## config.mk

```make
export PLATFORM = asap7
export DESIGN_NAME = move_scheduler_flat
export DESIGN_NICKNAME = d
export VERILOG_FILES = /design/src/rtl/tetris_pkg.sv /design/src/rtl/move_scheduler_if.sv /design/src/rtl/move_req_arbiter.sv /design/src/rtl/move_scheduler.sv /design/src/flat_wrapper.sv
export SDC_FILE = /design/constraint.sdc
export NUM_CORES = 1
export LEC_CHECK = 0
export BUFFER_PORTS_ARGS = -buffer_cell BUFx2_ASAP7_75t_R
export CELL_PAD_IN_SITES_DETAIL_PLACEMENT = 0
export CELL_PAD_IN_SITES_GLOBAL_PLACEMENT = 1
export CORE_UTILIZATION = 30
export CORNER = TC
export CTS_CLUSTER_DIAMETER = 10
export DETAILED_ROUTE_END_ITERATION = 12
export GPL_ROUTABILITY_DRIVEN = 1
export PLACE_DENSITY_LB_ADDON = 0.1
export SLEW_MARGIN = 20
export SYNTH_ARGS = -nofsm -noshare
export SYNTH_HDL_FRONTEND = slang
export SYNTH_SLANG_ARGS = --single-unit
```

## constraint.sdc

```tcl
# times in ps, capacitances in fF
create_clock -name clk -period 300 [get_ports clk]
set_clock_uncertainty 15 [all_clocks]
set_input_delay 75 -clock clk [delete_from_list [all_inputs] [get_ports clk]]
set_output_delay 75 -clock clk [all_outputs]
set_load 0.5 [all_outputs]
```

## src/rtl/tetris_pkg.sv

```systemverilog
// Shared definitions for the tetris move datapath: field size, predictor
// select encoding and the move scheduler state set.
package tetris_pkg;

  localparam int FIELD_W = 20;
  localparam int FIELD_H = 20;

  // moveSel encoding; the low two bits of the real moves double as the
  // index of the matching pending flag in the request arbiter.
  localparam logic [2:0] MV_LEFT  = 3'd0;
  localparam logic [2:0] MV_RIGHT = 3'd1;
  localparam logic [2:0] MV_ROT   = 3'd2;
  localparam logic [2:0] MV_DOWN  = 3'd3;
  localparam logic [2:0] MV_CHECK = 3'd4;

  typedef enum logic [2:0] {
    SPAWN_WAIT,
    SPAWN_CHECK,
    IDLE,
    EVAL,
    LOCK,
    CLEAR_WAIT,
    OVER
  } sched_state_e;

endpackage

```

## src/rtl/move_scheduler_if.sv

```systemverilog
// Bundle between the move scheduler and its surroundings: player/gravity
// requests, the shared predictor, the field write strobe and the
// line-clear / piece-generator handshakes.
interface move_scheduler_if;

  logic        reqLeft;
  logic        reqRight;
  logic        reqRotate;
  logic        reqDown;
  logic        tick;

  logic [2:0]  moveSel;
  logic [15:0] curBlock;
  logic [4:0]  curX;
  logic [4:0]  curY;
  logic        predOK;
  logic        predTouch;
  logic [15:0] predRotBlock;

  logic        fieldWe;
  logic        clearReq;
  logic        clearDone;
  logic        spawnReq;
  logic        spawnAck;
  logic [15:0] spawnBlock;

  logic        gameOver;
  logic        busy;

  // Scheduler side.
  modport master (
    input  reqLeft, reqRight, reqRotate, reqDown, tick,
    input  predOK, predTouch, predRotBlock,
    input  clearDone, spawnAck, spawnBlock,
    output moveSel, curBlock, curX, curY,
    output fieldWe, clearReq, spawnReq, gameOver, busy
  );

  // Environment side: keyboard, gravity, predictors, field, clear, generator.
  modport slave (
    output reqLeft, reqRight, reqRotate, reqDown, tick,
    output predOK, predTouch, predRotBlock,
    output clearDone, spawnAck, spawnBlock,
    input  moveSel, curBlock, curX, curY,
    input  fieldWe, clearReq, spawnReq, gameOver, busy
  );

endinterface

```

## src/rtl/move_req_arbiter.sv

```systemverilog
// Pending-request latches with a drop gate, left/right cancellation and a
// fixed-priority (down > rotate > left/right) grant for the scheduler.
module move_req_arbiter
  import tetris_pkg::*;
(
  input  logic       clk,
  input  logic       resetn,
  input  logic       reqLeft,
  input  logic       reqRight,
  input  logic       reqRotate,
  input  logic       reqDown,
  input  logic       tick,
  input  logic       accept,
  input  logic       flush,
  output logic       grantValid,
  output logic [2:0] grantSel
);

  // Flag order {DN, ROT, R, L} so a flag index equals its moveSel code.
  logic [3:0] pend_q;
  logic [3:0] pend_d;
  logic [3:0] live;

  // Opposing left+right cancel each other when the scheduler arbitrates;
  // the survivors are priority encoded in the same cycle.
  always_comb begin
    live = pend_q;
    if (accept && pend_q[0] && pend_q[1]) begin
      live[1:0] = 2'b00;
    end
    grantValid = |live;
    grantSel   = MV_CHECK;
    if (live[3]) begin
      grantSel = MV_DOWN;
    end else if (live[2]) begin
      grantSel = MV_ROT;
    end else if (live[0]) begin
      grantSel = MV_LEFT;
    end else if (live[1]) begin
      grantSel = MV_RIGHT;
    end
  end

  // Next flags: flush empties and drops, otherwise consume the winner and
  // merge this cycle's pulses (tick and reqDown share one flag).
  always_comb begin
    pend_d = 4'b0000;
    if (!flush) begin
      pend_d = live;
      if (accept && grantValid) begin
        pend_d[grantSel[1:0]] = 1'b0;
      end
      pend_d = pend_d | {reqDown | tick, reqRotate, reqRight, reqLeft};
    end
  end

  // Pending flag register.
  always_ff @(posedge clk or negedge resetn) begin
    if (!resetn) begin
      pend_q <= 4'b0000;
    end else begin
      pend_q <= pend_d;
    end
  end

endmodule

```

## src/rtl/move_scheduler.sv

```systemverilog
// Move sequencer: arbitrates player/gravity requests onto the shared
// predictor, commits legal moves to the piece registers and walks the
// lock -> line-clear -> spawn sequence, ending in a sticky game-over.
module move_scheduler
  import tetris_pkg::*;
#(
  parameter logic [4:0] SPAWN_X = 5'd8,
  parameter logic [4:0] SPAWN_Y = 5'd0
)
(
  input logic              clk,
  input logic              resetn,
  move_scheduler_if.master bus
);

  sched_state_e state_q;
  logic [2:0]   moveSel_q;
  logic [15:0]  curBlock_q;
  logic [4:0]   curX_q;
  logic [4:0]   curY_q;
  logic         fieldWe_q;
  logic         clearReq_q;
  logic         spawnReq_q;
  logic         gameOver_q;
  logic         busy_q;
  logic         armed_q;

  logic         grantValid;
  logic [2:0]   grantSel;
  logic         accept;
  logic         flush;

  assign accept = (state_q == IDLE);
  assign flush  = !((state_q == IDLE) || (state_q == EVAL));

  move_req_arbiter u_arb (
    .clk        (clk),
    .resetn     (resetn),
    .reqLeft    (bus.reqLeft),
    .reqRight   (bus.reqRight),
    .reqRotate  (bus.reqRotate),
    .reqDown    (bus.reqDown),
    .tick       (bus.tick),
    .accept     (accept),
    .flush      (flush),
    .grantValid (grantValid),
    .grantSel   (grantSel)
  );

  // Main FSM with registered outputs; armed_q blanks a spawnAck that lands
  // on the first edge after reset release.
  always_ff @(posedge clk or negedge resetn) begin
    if (!resetn) begin
      state_q    <= SPAWN_WAIT;
      moveSel_q  <= MV_CHECK;
      curBlock_q <= 16'h0000;
      curX_q     <= SPAWN_X;
      curY_q     <= SPAWN_Y;
      fieldWe_q  <= 1'b0;
      clearReq_q <= 1'b0;
      spawnReq_q <= 1'b1;
      gameOver_q <= 1'b0;
      busy_q     <= 1'b1;
      armed_q    <= 1'b0;
    end else begin
      armed_q <= 1'b1;
      case (state_q)
        SPAWN_WAIT: begin
          if (bus.spawnAck && armed_q) begin
            curBlock_q <= bus.spawnBlock;
            curX_q     <= SPAWN_X;
            curY_q     <= SPAWN_Y;
            moveSel_q  <= MV_CHECK;
            spawnReq_q <= 1'b0;
            state_q    <= SPAWN_CHECK;
          end
        end
        SPAWN_CHECK: begin
          if (bus.predOK) begin
            busy_q  <= 1'b0;
            state_q <= IDLE;
          end else begin
            gameOver_q <= 1'b1;
            state_q    <= OVER;
          end
        end
        IDLE: begin
          if (grantValid) begin
            moveSel_q <= grantSel;
            busy_q    <= 1'b1;
            state_q   <= EVAL;
          end
        end
        EVAL: begin
          busy_q  <= 1'b0;
          state_q <= IDLE;
          case (moveSel_q)
            MV_LEFT:  if (bus.predOK) curX_q <= curX_q - 5'd1;
            MV_RIGHT: if (bus.predOK) curX_q <= curX_q + 5'd1;
            MV_ROT:   if (bus.predOK) curBlock_q <= bus.predRotBlock;
            MV_DOWN: begin
              if (bus.predOK && !bus.predTouch) begin
                curY_q <= curY_q + 5'd1;
              end else begin
                busy_q    <= 1'b1;
                fieldWe_q <= 1'b1;
                state_q   <= LOCK;
              end
            end
            default: ;
          endcase
        end
        LOCK: begin
          fieldWe_q  <= 1'b0;
          clearReq_q <= 1'b1;
          state_q    <= CLEAR_WAIT;
        end
        CLEAR_WAIT: begin
          if (bus.clearDone) begin
            clearReq_q <= 1'b0;
            spawnReq_q <= 1'b1;
            state_q    <= SPAWN_WAIT;
          end
        end
        OVER: begin
          gameOver_q <= 1'b1;
          busy_q     <= 1'b1;
        end
        default: begin
          state_q <= SPAWN_WAIT;
        end
      endcase
    end
  end

  assign bus.moveSel  = moveSel_q;
  assign bus.curBlock = curBlock_q;
  assign bus.curX     = curX_q;
  assign bus.curY     = curY_q;
  assign bus.fieldWe  = fieldWe_q;
  assign bus.clearReq = clearReq_q;
  assign bus.spawnReq = spawnReq_q;
  assign bus.gameOver = gameOver_q;
  assign bus.busy     = busy_q;

endmodule

```

## src/flat_wrapper.sv

```systemverilog
// flat-port wrapper written by rule: the top's interface ports become plain ports
module move_scheduler_flat import tetris_pkg::*;
#(
  parameter logic [4:0] SPAWN_X = 5'd8,
  parameter logic [4:0] SPAWN_Y = 5'd0
)
  (clk, resetn, bus_reqLeft, bus_reqRight, bus_reqRotate, bus_reqDown, bus_tick, bus_predOK, bus_predTouch, bus_predRotBlock, bus_clearDone, bus_spawnAck, bus_spawnBlock, bus_moveSel, bus_curBlock, bus_curX, bus_curY, bus_fieldWe, bus_clearReq, bus_spawnReq, bus_gameOver, bus_busy);
  move_scheduler_if bus_i ();
  input logic clk;
  input logic resetn;
  input wire logic [$bits(bus_i.reqLeft)-1:0] bus_reqLeft;
  input wire logic [$bits(bus_i.reqRight)-1:0] bus_reqRight;
  input wire logic [$bits(bus_i.reqRotate)-1:0] bus_reqRotate;
  input wire logic [$bits(bus_i.reqDown)-1:0] bus_reqDown;
  input wire logic [$bits(bus_i.tick)-1:0] bus_tick;
  input wire logic [$bits(bus_i.predOK)-1:0] bus_predOK;
  input wire logic [$bits(bus_i.predTouch)-1:0] bus_predTouch;
  input wire logic [$bits(bus_i.predRotBlock)-1:0] bus_predRotBlock;
  input wire logic [$bits(bus_i.clearDone)-1:0] bus_clearDone;
  input wire logic [$bits(bus_i.spawnAck)-1:0] bus_spawnAck;
  input wire logic [$bits(bus_i.spawnBlock)-1:0] bus_spawnBlock;
  output wire logic [$bits(bus_i.moveSel)-1:0] bus_moveSel;
  output wire logic [$bits(bus_i.curBlock)-1:0] bus_curBlock;
  output wire logic [$bits(bus_i.curX)-1:0] bus_curX;
  output wire logic [$bits(bus_i.curY)-1:0] bus_curY;
  output wire logic [$bits(bus_i.fieldWe)-1:0] bus_fieldWe;
  output wire logic [$bits(bus_i.clearReq)-1:0] bus_clearReq;
  output wire logic [$bits(bus_i.spawnReq)-1:0] bus_spawnReq;
  output wire logic [$bits(bus_i.gameOver)-1:0] bus_gameOver;
  output wire logic [$bits(bus_i.busy)-1:0] bus_busy;
  assign bus_i.reqLeft = bus_reqLeft;
  assign bus_i.reqRight = bus_reqRight;
  assign bus_i.reqRotate = bus_reqRotate;
  assign bus_i.reqDown = bus_reqDown;
  assign bus_i.tick = bus_tick;
  assign bus_i.predOK = bus_predOK;
  assign bus_i.predTouch = bus_predTouch;
  assign bus_i.predRotBlock = bus_predRotBlock;
  assign bus_i.clearDone = bus_clearDone;
  assign bus_i.spawnAck = bus_spawnAck;
  assign bus_i.spawnBlock = bus_spawnBlock;
  assign bus_moveSel = bus_i.moveSel;
  assign bus_curBlock = bus_i.curBlock;
  assign bus_curX = bus_i.curX;
  assign bus_curY = bus_i.curY;
  assign bus_fieldWe = bus_i.fieldWe;
  assign bus_clearReq = bus_i.clearReq;
  assign bus_spawnReq = bus_i.spawnReq;
  assign bus_gameOver = bus_i.gameOver;
  assign bus_busy = bus_i.busy;
  move_scheduler #(.SPAWN_X(SPAWN_X), .SPAWN_Y(SPAWN_Y)) u_core (.clk(clk), .resetn(resetn), .bus(bus_i));
endmodule
```

Word level (Yosys, flattened, before mapping)
Cells that the tools add are included.
Widths: inputs -> output; s select.
- register bits after elaboration: 42
- word-level logic and storage cells: 120
- bits of input ports: 43
- output and inout bits: 34
- bitwise logic cells: 5
- reduce and logical (&&, ||, !) cells: 28
- muxes and demuxes: 48
- equal/unequal tests: 22
- order comparisons: 2
- add/sub/neg operators: 3
- operator list (kind ; count):
    $mux 16 ; 3
    $mux 3 ; 12
    $pmux 16 s2 ; 1
    $mux 5 ; 6
    $pmux 5 s2 ; 3
    $pmux 3 s7 ; 1
    $ne 2x2->1 const B ; 8
    $eq 3x2->1 const B ; 4
    $mux 4 ; 3
    $reduce_and 3->1 ; 4
    $reduce_and 4->1 ; 3
    $reduce_bool 2->1 ; 6
    $mux 1 ; 11
    $add 5x1->5 const B ; 2
    $eq 3x3->1 const B ; 3
    $ne 3x3->1 const B ; 3
    $pmux 1 s2 ; 4
    $eq 3x1->1 const B ; 2
    $logic_and 1x1->1 ; 6
    $logic_not 3->1 ; 2
    $pmux 3 s2 ; 1
    $reduce_and 5->1 ; 1
    $sub 5x1->5 const B ; 1
    $and 4x4->4 ; 1
    15 further kinds ; 17

Logic depth before layout (Yosys ltp)
Gate-level depths: netlist (run 1).
- word-level depth: 18
- mapped depth: 9
- depth with buffers taken out: 9

By module
A second synthesis (run 1) with hierarchy kept.
- cell total of the unflattened synthesis: 307
- area total of the unflattened synthesis: 40.124 sq um
- modules (own cells, without submodules) (module ; instances ; cells an instance ; sequential area each (sq um) ; area each (sq um)):
    move_scheduler ; 1 ; 280 ; 14.405 ; 36.625
    move_req_arbiter ; 1 ; 27 ; 1.516 ; 3.499

Worst setup path after synthesis (run 1)
OpenSTA, ideal clock, no wires.
- path kind: reg-to-reg
- start: register u_core.moveSel_q[2] (netlist: u_core.bus.moveSel[2])
- end: register u_core.curX_q[3] (netlist: u_core.bus.curX[3])
- data required time: 276.5 ps
- buffers on the path: 0
- arrival: 313.8 ps
- clock period less this slack: 337.2 ps
- library setup time: 8.5 ps
- path slack: -37.2 ps
- cell stages (with the launch flop): 9
- cell sequence: DFFASRHQNx1 -> NAND2x1 -> NOR2x1 -> INVx1 -> FAx1 -> FAx1 -> XNOR2x2 -> OA211x2 -> AO21x1
- cells in the longest elaborated chain, start to end: 3
- elaborated cells on any way between the ends: 8
- those cells by class: 4 x eq/ne; 2 x mux; 2 x reduce/logical
- RTL lines (item ; line ; source):
    start: declaration ; move_scheduler.sv:17 ; logic [2:0] moveSel_q;
    start signal: assignment ; move_scheduler.sv:89 ; moveSel_q <= grantSel;
    $eq 3x1->1 / $logic_not 3->1 (equally long branches) ; move_scheduler.sv:97 ; case (moveSel_q)
    $pmux 5 s2 / $ne 3x3->1 (equally long branches) ; n/a ;
    $pmux 5 s2 / $reduce_and 5->1 (equally long branches) ; n/a ;
    end signal: assignment ; move_scheduler.sv:98 ; MV_LEFT: if (bus.predOK) curX_q <= curX_q - 5'd1;
    end signal: assignment ; move_scheduler.sv:99 ; MV_RIGHT: if (bus.predOK) curX_q <= curX_q + 5'd1;
    end: declaration ; move_scheduler.sv:19 ; logic [4:0] curX_q;
Parallel ways exist; a longest one is shown, timed or not.
A chain may end at the register's enable or synchronous reset.

Final worst setup path (run 1)
- start: register u_core.moveSel_q[1] (netlist: u_core.bus.moveSel[1])
- end: register u_core.curX_q[3] (netlist: u_core.bus.curX[3])
Same word-level chain as after synthesis.

==> run_results.csv, run 1 <==
group,metric,value,unit
final_layout,final_area,47.4,um2
logic_synthesis,synthTopCellsByArea,"DFFASRHQNx1, AO21x1, INVx1, NOR2x1, AND3x1",
clock_tree,insertion_delay,56,ps
sta,worst_pin_slew,133,ps
sta,timing.fmax,3320,MHz
clock_tree,clkSinkCount,42,
die,io_pins,77,
clock_tree,clkSlewWorstSetupHoldPaths,24,ps
critical_path,crit_type,"flop to flop",
die,start_util,0.307,
logic_synthesis,synthFlopType,"DFFASRHQNx1",
clock_tree,cts_max_level,2,
grt,grt_max_degree,28,
clock_tree,clock_path_buffers,2,
critical_path,cp-start-kind,"flop",
logic_synthesis,yosys.area.top_type_share,0.438,
outcome,violations,"negative setup slack",
critical_path,endpoint_kind,"flop",
drt,drt-wirelength-per-cell,1.67,um
die,rows,40,
logic_synthesis,yosysMostFrequentCell,"INVx1",
drt,vias,2794,
power,ir_drop,0.00618,V
grt,m2_usage,0.134,
placement,pre_cts_ws,-1.57,ps
final_layout,area_delta_synth_final,30.4,%
logic_synthesis,synth_common_cells,"INVx1, DFFASRHQNx1, AO21x1",
placement,dp_hpwl,626,um
logic_synthesis,yosysWarnings,1,
grt,grt.total_usage,0.0592,
placement,post_dp_cell_area,46.7,um2
sta,max_slew_margin,0.586,
grt,grt_pass1_wl,1270,um
placement,gp_congestion,0.512,
sta,period_minus_slack,301,ps
placement,placed_cells,475,
critical_path,crit-reg2reg-launch,"u_core.bus.moveSel[1]$_DFFE_PN0P_",
logic_synthesis,netlist_area,36.3,um2
drt,viasPerCell,5.80,
power,total_power,1.00,mW
grt,m3_usage,0.116,
clock_tree,numCtsBuffers,5,
critical_path,worstSetupStartpoint,"u_core.bus.moveSel[1]$_DFFE_PN0P_",
drt,drtIter0Drc,47,
critical_path,cp_max_fo,3,
drt,wl,805,um
placement,io_buffer_count,76,
grt,grt_util_m4,0.0211,
sta,rsz0062_at_grt,"yes",
final_layout,nFillCells,658,
logic_synthesis,synthArstFlopShare,1.00,
final_layout,diodes,0,
final_layout,nNetsFinal,447,
clock_tree,holdBufCountCts,0,
sta,hold_violations,0,
sta,timing.final.ws_setup,-0.944,ps
final_layout,drive_above_1_share,0.356,
outcome,status,"complete, but fails checks",
die,dieArea,169,um2
grt,overflow,0,
sta,finalSetupViolCount,1,
logic_synthesis,synth_largest_area_cell,"DFFASRHQNx1",
drt,postRouteAntennaNets,0,
final_layout,finalNonFillerCells,482,
critical_path,crit_arrival,339,ps
flow_run,cap_violations,0,
grt,top_usage_layer,"M2",
logic_synthesis,syn_inst,272,
logic_synthesis,ys_ff_latch,42,
grt,grt_pass1_vias,2784,
die,die_w,13.0,um
sta,drv_slew,0,
clock_tree,cts_setup_buffers,0,
sta,post-route-period-util,1.00,
power,power_density,21100,nW/um2
logic_synthesis,synth_area_per_cell,0.134,um2
min_path,min_path_type,"input pin to async pin",
clock_tree,cts-root-buf,"BUFx4",
logic_synthesis,yosysSeqAreaShare,0.438,
logic_synthesis,synth_cell_types,37,
die,fp.dieH,13.0,um
clock_tree,cts_tree,"done",
critical_path,cp_data_required_time,338,ps
die,fp.coreArea,118,um2
drt,dr.pass1.iters,3,
drt,drc_errors,0,
power,p_leak,32.0,nW
## path summary, 6_finish.rpt
| path | end | slack [ps] | cells after the start |
|---|---|---|---|
| worst min register to register | u_core.bus.curX[1]$_DFFE_PN0P_ | 43 | 1 |
| min in group clk | u_core.u_arb.pend_q[2]$_DFF_PN0_ | 24 | 2 |
| max in group asynchronous | u_core.bus.curBlock[9]$_DFFE_PN0P_ | 174 | 2 |
| worst max register to register | u_core.bus.curX[3]$_DFFE_PN1P_ | -0.9 | 8 |
| worst min-delay path | u_core.u_arb.pend_q[1]$_DFF_PN0_ | 20 | 1 |
| worst max-delay path | u_core.bus.curX[3]$_DFFE_PN1P_ | -0.9 | 8 |
## logic make-up after synthesis
group / Yosys count / synth area share
AO/OA/AOI/OAI: 77 / 0.217
XOR/XNOR: 2 / 0.00882
adder cells (fa/ha/maj): 2 / 0.0112
buffers and inverters: 62 / 0.0939
flip-flops: 42 / 0.438
other: 1 / 0.00120
AND/OR/NAND/NOR: 86 / 0.229
## layout make-up
class,count,area (um2),area share
Clock buffer,6,0.685,0.0145
Clock inverter,1,0.0729,0.00154
Inverter,51,2.26,0.0477
Multi-Input combinational cell,167,17.0,0.359
Sequential cell,42,15.9,0.336
Tap cell,80,2.33,0.0492
Tie cell,43,1.88,0.0397
Timing Repair Buffer,92,7.23,0.153
## metal layers
metal	share of wire	wire length [um]
M6	0	0
M4	0.081	65
M5	0.051	41
M3	0.46	374
M7	0	0
M2	0.40	324
## sequential cells by signal, indices dropped and copies added (netlist names)
| register | flops |
|---|---|
| u_core.bus.gameOver | 1 |
| u_core.bus.spawnReq | 1 |
| u_core.armed_q | 1 |
| u_core.bus.curX | 5 |
| u_core.bus.clearReq | 1 |
| u_core.bus.curBlock | 16 |
| u_core.u_arb.pend_q | 4 |
| u_core.bus.busy | 1 |
| u_core.bus.curY | 5 |
| u_core.state_q | 3 |
| u_core.bus.moveSel | 3 |
| u_core.bus.fieldWe | 1 |
## worst max-delay path: stages (launching register included)
cell,delay (ps)
DFFASRHQNx1,66
NAND2x1,28
NOR2x2,16
INVx2,11
FAx1,31
FAx1,34
XNOR2x2,43
OA211x2,31
AO21x1,23
## through the flow
step	hold WS, ps	utilization	setup TNS, ps
finish	20.0	0.400	-0.944
CTS	22.4	0.400	-3.31
global placement	43.3	0.394	0
detailed placement	43.7	0.394	-1.57
global route	21.2	0.400	-12.5
floorplan	33.3	-	-36.3
## power by group
group          internal (mW)  total (mW)  switching [mW]
registers              0.263       0.322          0.0588
clock network         0.0428      0.0972          0.0544
logic                  0.303       0.582           0.280
total                  0.608        1.00           0.393
## repair_timing
item / in CTS / in global routing
gates resized for setup: 0 / 0
pin swaps: 1 / 0
hold endpoints to repair: 0 / 0
endpoints found under the setup margin: 1 / 1
## placed cells by master, fill, tap and decap left out, drive strengths merged
master      n
AO22        1
AND5        2
OAI21       6
AOI21       4
AOI211      1
AO32        1
OR4         1
DFFASRHQN  42
AND4        2
NAND3       1
AND3       24
OR3         8
NAND2       7
NOR2       25
XNOR2       1
OR2         4
OA211       3
INV        52
XOR2        1
OA21        9
AO211       1
OAI22       1
OA31        1
TIEHI      43
NOR3        2
AND2        7
OR5         3
FA          2
AO21       49
BUF        98
(Power assumes the default switching activity.)
==> run 2: changes to the inputs <==
--- a/config.mk
+++ b/config.mk
@@ -5,9 +5,11 @@
 export SDC_FILE = /design/constraint.sdc
 export NUM_CORES = 1
 export LEC_CHECK = 0
+export ABC_AREA = 1
 export BUFFER_PORTS_ARGS = -buffer_cell BUFx2_ASAP7_75t_R
 export CELL_PAD_IN_SITES_DETAIL_PLACEMENT = 0
 export CELL_PAD_IN_SITES_GLOBAL_PLACEMENT = 1
+export CORE_MARGIN = 0.75
 export CORE_UTILIZATION = 30
 export CORNER = TC
 export CTS_CLUSTER_DIAMETER = 10
==> run 2 against run 1 <==
- power is 2.1% lower
- critical path depth stayed put
- the run still ends with negative setup slack unresolved
- wire length is 2.9% higher
- sequential power is 7.8% lower
- critical endpoint unchanged
- via count is 3.7% higher
- sequential share of layout area is 2.0 points lower
- cell count is 4.8% higher
==> run_results.csv, run 2 <==
group,metric,value,unit
final_layout,final_cell_mix,"BUFx2, INVx1, TIEHIx1",
final_layout,area_delta_synth_final,32.6,%
sta,timing.fmax,3200,MHz
drt,drtIter0Drc,50,
placement,io_buffer_count,76,
power,power_density,19400,nW/um2
clock_tree,numCtsBuffers,5,
power,total_power,0.980,mW
grt,grt_pass1_vias,2808,
sta,finalSetupViolCount,1,
clock_tree,clkSinkCount,42,
grt,overflow,0,
grt,grt_max_degree,19,
critical_path,crit_type,"flop to flop",
logic_synthesis,synthTopCellsByArea,"DFFASRHQNx1, OAI21x1, NAND2x1, INVx1, AND3x1",
final_layout,drive_above_1_share,0.352,
sta,drv_slew,0,
final_layout,largest_reg_flops,16,
clock_tree,clock_path_buffers,2,
critical_path,endpoint_kind,"flop",
logic_synthesis,synthFlopType,"DFFASRHQNx1",
drt,wl,828,um
final_layout,nNetsFinal,468,
logic_synthesis,synth_area_per_cell,0.132,um2
outcome,violations,"negative setup slack",
sta,period_minus_slack,313,ps
sta,rsz0062_at_grt,"yes",
critical_path,cp-start-kind,"flop",
die,fp.dieH,12.8,um
grt,grt.total_usage,0.0644,
die,die_w,12.8,um
clock_tree,clkSlewWorstSetupHoldPaths,27,ps
logic_synthesis,synth_common_cells,"INVx1, DFFASRHQNx1, OAI21x1",
critical_path,crit-reg2reg-launch,"u_core.bus.moveSel[0]$_DFFE_PN0P_",
die,start_util,0.306,
die,dieArea,163,um2
drt,drt-wirelength-per-cell,1.64,um
critical_path,rrSetupSlack,-13,ps
logic_synthesis,ys_ff_latch,42,
clock_tree,cts-root-buf,"BUFx4",
sta,hold_ws,8.09,ps
critical_path,crit_arrival,339,ps
outcome,status,"complete, but fails checks",
logic_synthesis,synth_cell_types,30,
logic_synthesis,yosys.area.top_type_share,0.419,
critical_path,cp_max_fo,3,
logic_synthesis,synthArstFlopShare,1.00,
drt,drc_errors,0,
sta,worst_pin_slew,91.0,ps
drt,dr.pass1.iters,2,
clock_tree,insertion_delay,57,ps
clock_tree,cts_max_level,2,
power,ir_drop,0.00712,V
die,io_pins,77,
final_layout,seqCellArea,15.9,um2
placement,gp_congestion,0.512,
logic_synthesis,yosysMostFrequentCell,"INVx1",
logic_synthesis,synth_largest_area_cell,"DFFASRHQNx1",
grt,grt_pass1_wl,1320,um
power,p_leak,35.8,nW
min_path,min_path_type,"input pin to async pin",
placement,dp_hpwl,671,um
sta,hold_violations,0,
critical_path,r2r_end,"u_core.bus.curX[3]$_DFFE_PN1P_",
final_layout,nFillCells,739,
sta,max_slew_margin,0.716,
final_layout,diodes,0,
sta,post-route-period-util,1.04,
logic_synthesis,netlist_area,38.0,um2
drt,postRouteAntennaNets,0,
die,rows,41,
logic_synthesis,syn_inst,288,
flow_run,cap_violations,0,
drt,viasPerCell,5.74,
logic_synthesis,yosysSeqAreaShare,0.419,
logic_synthesis,yosysWarnings,1,
die,fp.coreArea,124,um2
final_layout,mostFrequentLayoutCell,"BUFx2",
clock_tree,cts_tree,"done",
critical_path,r2r.worst_path.cells,8,
critical_path,cp_data_required_time,326,ps
final_layout,multi_input_area,19.3,um2
sta,timing.final.ws_setup,-13.0,ps
drt,vias,2897,
run 2: changes by cell type after synthesis, moves of 2 or more:
cell / delta
AOI21x1: +2
NAND2x1: +24
AO21x2: -11
NAND2x2: +2
XOR2x2: +4
OA21x2: -4
AND4x1: -2
OR5x1: -3
OAI21x1: +34
BUFx6f: -3
BUFx3: +4
AO21x1: -16
NOR2x1: -10
run 2: worst max-delay path by stage:
| stage | cells past startpoint | slack [ps] | to | from |
|---|---|---|---|---|
| 2_1_floorplan | 9 | -34 | u_core.bus.curX[3]$_DFFE_PN1P_ | u_core.bus.moveSel[0]$_DFFE_PN0P_ |
| 3_3_place_gp | 8 | -3 | u_core.bus.curX[3]$_DFFE_PN1P_ | u_core.bus.moveSel[0]$_DFFE_PN0P_ |
| 3_5_place_dp | 8 | -7 | u_core.bus.curX[3]$_DFFE_PN1P_ | u_core.bus.moveSel[0]$_DFFE_PN0P_ |
| 4_1_cts | 8 | -12 | u_core.bus.curX[3]$_DFFE_PN1P_ | u_core.bus.moveSel[0]$_DFFE_PN0P_ |
| 5_1_grt | 8 | -24 | u_core.bus.curX[3]$_DFFE_PN1P_ | u_core.bus.moveSel[0]$_DFFE_PN0P_ |
| 6_report | 8 | -13 | u_core.bus.curX[3]$_DFFE_PN1P_ | u_core.bus.moveSel[0]$_DFFE_PN0P_ |
run 2: what timing repair did:
action,4_1_cts,5_1_grt
setup buffers,0,0
setup endpoints to repair,1,2
cloned,0,0
resized for setup,0,0
hold buffers,0,0
run 2: kinds of logic after synthesis:
group                    synth area share
buffers and inverters              0.0944
AND/OR/NAND/NOR                     0.219
flip-flops                          0.419
AO/OA/AOI/OAI                       0.235
other                             0.00115
XOR/XNOR                           0.0211
adder cells (fa/ha/maj)            0.0107
run 2: cell type report:
class | instances | area share
tie cells | 43 | 0.0373
clock buffers | 7 | 0.0182
multi-input cells | 179 | 0.382
inverters | 53 | 0.0480
well taps | 82 | 0.0474
repair buffers | 99 | 0.151
flip-flops and latches | 42 | 0.316
run 2: stage by stage:
| stage | setup slack [ps] | utilization | TNS [ps] | std cells | area (um2) |
|---|---|---|---|---|---|
| after global routing | -23.8 | 0.405 | -24.2 | 505 | 50.4 |
| after CTS | -12.4 | 0.405 | -12.4 | 505 | 50.4 |
| after floorplan | -34.2 | - | -308 | 330 | 41.0 |
| after detailed placement | -7.00 | 0.398 | -7.00 | 498 | 49.5 |
| after global placement | -2.76 | 0.398 | -2.76 | 498 | 49.5 |
| final | -13.0 | 0.405 | -13.0 | 505 | 50.4 |
run 2: metal layers:
layer	vias up	wire length, um	GRT usage
M2	1583	339	0.140
M7	-	0	0
M3	128	405	0.134
M5	0	27	0.0189
M1	1144	-	-
M4	42	54	0.0208
M6	0	0	0
run 2: worst max-delay path, stage by stage (launching register included):
cell and delay (ps):
DFFASRHQNx1 64, INVx1 17, AND3x1 32, INVx2 11, FAx1 37, FAx1 32, XOR2x2 34, XOR2x2 32
OA22x2 21
run 2: power by group:
group | switching [mW] | total, mW | internal [mW]
Sequential | 0.0544 | 0.297 | 0.243
Clock | 0.0546 | 0.113 | 0.0581
Combinational | 0.312 | 0.570 | 0.258
Total | 0.421 | 0.980 | 0.559
==> run 3: changes to the inputs <==
--- a/config.mk
+++ b/config.mk
@@ -9,14 +9,15 @@
 export BUFFER_PORTS_ARGS = -buffer_cell BUFx2_ASAP7_75t_R
 export CELL_PAD_IN_SITES_DETAIL_PLACEMENT = 0
 export CELL_PAD_IN_SITES_GLOBAL_PLACEMENT = 1
+export CORE_ASPECT_RATIO = 1.4
 export CORE_MARGIN = 0.75
-export CORE_UTILIZATION = 30
+export CORE_UTILIZATION = 38
 export CORNER = TC
 export CTS_CLUSTER_DIAMETER = 10
 export DETAILED_ROUTE_END_ITERATION = 12
 export GPL_ROUTABILITY_DRIVEN = 1
 export PLACE_DENSITY_LB_ADDON = 0.1
-export SLEW_MARGIN = 20
+export SLEW_MARGIN = 15
 export SYNTH_ARGS = -nofsm -noshare
 export SYNTH_HDL_FRONTEND = slang
 export SYNTH_SLANG_ARGS = --single-unit
==> run 3 against run 2 <==
- the run still ends with negative setup slack unresolved
- combinational power is 2% higher
- cell count is 1.8% higher
- register-to-register slack better by 6 ps
- first-iteration DRC count is 8.0% lower
- utilization is 11 points higher
- die area is 18% lower
- setup slack better by 5.8 ps
- flip-flop and latch count stayed put
- critical endpoint unchanged
- largest power group unchanged
==> run_results.csv, run 3 (same netlist as run 2, synthesis figures left out) <==
group,metric,value,unit
drt,drc_errors,0,
placement,gp_congestion,0.516,
final_layout,diodes,0,
drt,dr.pass1.iters,3,
power,power_density,19100,nW/um2
power,combPwrFrac,0.603,
grt,grt_pass1_wl,1240,um
final_layout,seqCellArea,15.9,um2
critical_path,cp_max_fo,2,
critical_path,cp_top_family,"XOR/XNOR gates",
power,switching_share,0.431,
critical_path,crit_slowest_cell,"DFFASRHQNx1",
clock_tree,holdBufCountCts,0,
placement,io_buffer_count,76,
sta,hold_violations,0,
die,die_w,9.95,um
grt,grt.total_usage,0.0726,
final_layout,area_delta_synth_final,33.7,%
final_layout,drive_above_1_share,0.360,
die,start_util,0.389,
grt,grt_max_degree,25,
sta,worst_pin_slew,106,ps
clock_tree,cts_max_level,2,
sta,finalSetupViolCount,2,
drt,postRouteAntennaNets,0,
placement,pre_cts_ws,-2.68,ps
critical_path,cp_data_required_time,324,ps
die,rows,43,
grt,grt_pass1_vias,2850,
clock_tree,insertion_delay,57,ps
drt,drt-wirelength-per-cell,1.46,um
min_path,min_path_type,"input pin to async pin",
final_layout,nNetsFinal,473,
clock_tree,cts_resized,0,
final_layout,finalNonFillerCells,514,
final_layout,mostFrequentLayoutCell,"BUFx2",
clock_tree,clock_path_buffers,2,
power,p_int,0.551,mW
clock_tree,cts_tree,"done",
clock_tree,clkSlewWorstSetupHoldPaths,23,ps
sta,max_slew_margin,0.669,
critical_path,worstPathBufferInverterCount,2,
clock_tree,clkSinkCount,42,
critical_path,slowest_delay,64,ps
drt,drtIter0Drc,46,
drt,viasPerCell,5.47,
die,dieArea,133,um2
outcome,status,"complete, but fails checks",
die,fp.dieH,13.3,um
drt,vias,2810,
sta,timing.final.ws_setup,-7.14,ps
placement,placed_cells,504,
final_layout,largest_reg_flops,16,
final_layout,final_cell_mix,"BUFx2, INVx1, TIEHIx1",
critical_path,crit_arrival,332,ps
clock_tree,numCtsBuffers,5,
final_layout,nFillCells,620,
critical_path,crit_type,"flop to flop",
power,p_leak,36.3,nW
power,seq_power_share,0.307,
die,io_pins,77,
power,power_frac_clock,0.090,
sta,post-route-period-util,1.02,
sta,rsz0062_at_grt,"yes",
critical_path,cp-start-kind,"flop",
power,total_power,0.969,mW
power,ir_drop,0.00519,V
critical_path,endpoint_kind,"flop",
grt,overflow,0,
placement,dp_hpwl,620,um
sta,drv_slew,0,
power,p_sw,0.418,mW
sta,timing.fmax,3260,MHz
clock_tree,cts-root-buf,"BUFx4",
flow_run,cap_violations,0,
drt,wl,751,um
final_layout,multi_input_area,19.3,um2
critical_path,cp_cell_sequence,"INVx1, AND3x1, INVx2, FAx1, FAx1, XOR2x2, XOR2x2, OA22x2",
die,fp.coreArea,97.8,um2
sta,setup_tns,-9.99,ps
sta,period_minus_slack,307,ps
outcome,violations,"negative setup slack",
run 3: routing by layer:
metal	GRT usage	wire [um]	vias to the layer above
M3	0.160	398	117
M7	0	0	-
M2	0.142	268	1497
M4	0.0219	50	42
M1	-	-	1154
M5	0.0277	34	0
M6	0	0	0
run 3: layout make-up:
cell class,instances,share of cell area
clock buffers,7,0.0129
multi-input cells,179,0.379
inverters,53,0.0476
repair buffers,104,0.161
well taps,86,0.0493
tie cells,43,0.0370
flip-flops and latches,42,0.313
run 3: through the flow:
stage	instance area [um2]	hold slack, ps	util
final	50.8	14.3	0.520
after global placement	49.9	41.1	0.510
after global routing	50.8	13.8	0.520
after floorplan	41.0	33.3	-
after detailed placement	49.9	41.6	0.510
after CTS	50.7	14.8	0.518
run 3: what timing repair did:
item	CTS	global route
setup buffers	1	2
hold endpoints to repair	0	0
endpoints found under the setup margin	2	2
run 3: final timing paths:
check | from | to | slack, ps | cells past startpoint
setup / recovery | u_core.bus.moveSel[0]$_DFFE_PN0P_ | u_core.bus.curX[3]$_DFFE_PN1P_ | -7 | 8
hold / removal | resetn | u_core.bus.curY[4]$_DFFE_PN0P_ | 14 | 1
setup reg to reg | u_core.bus.moveSel[0]$_DFFE_PN0P_ | u_core.bus.curX[3]$_DFFE_PN1P_ | -7 | 8
hold reg to reg | u_core.bus.curBlock[15]$_DFFE_PN0P_ | u_core.bus.curBlock[15]$_DFFE_PN0P_ | 40 | 1
max in group asynchronous | resetn | u_core.bus.curBlock[3]$_DFFE_PN0P_ | 179 | 2
min in group clk | bus_reqLeft | u_core.u_arb.pend_q[0]$_DFF_PN0_ | 19 | 3
run 3: power groups by stage:
stage / clock [mW] / sequential [mW] / combinational (mW)
after floorplan: 0 / 0.300 / 0.445
after global placement: 0 / 0.302 / 0.580
after detailed placement: 0 / 0.304 / 0.582
after CTS: 0.0910 / 0.299 / 0.586
after global routing: 0.0957 / 0.304 / 0.618
final: 0.0872 / 0.298 / 0.584
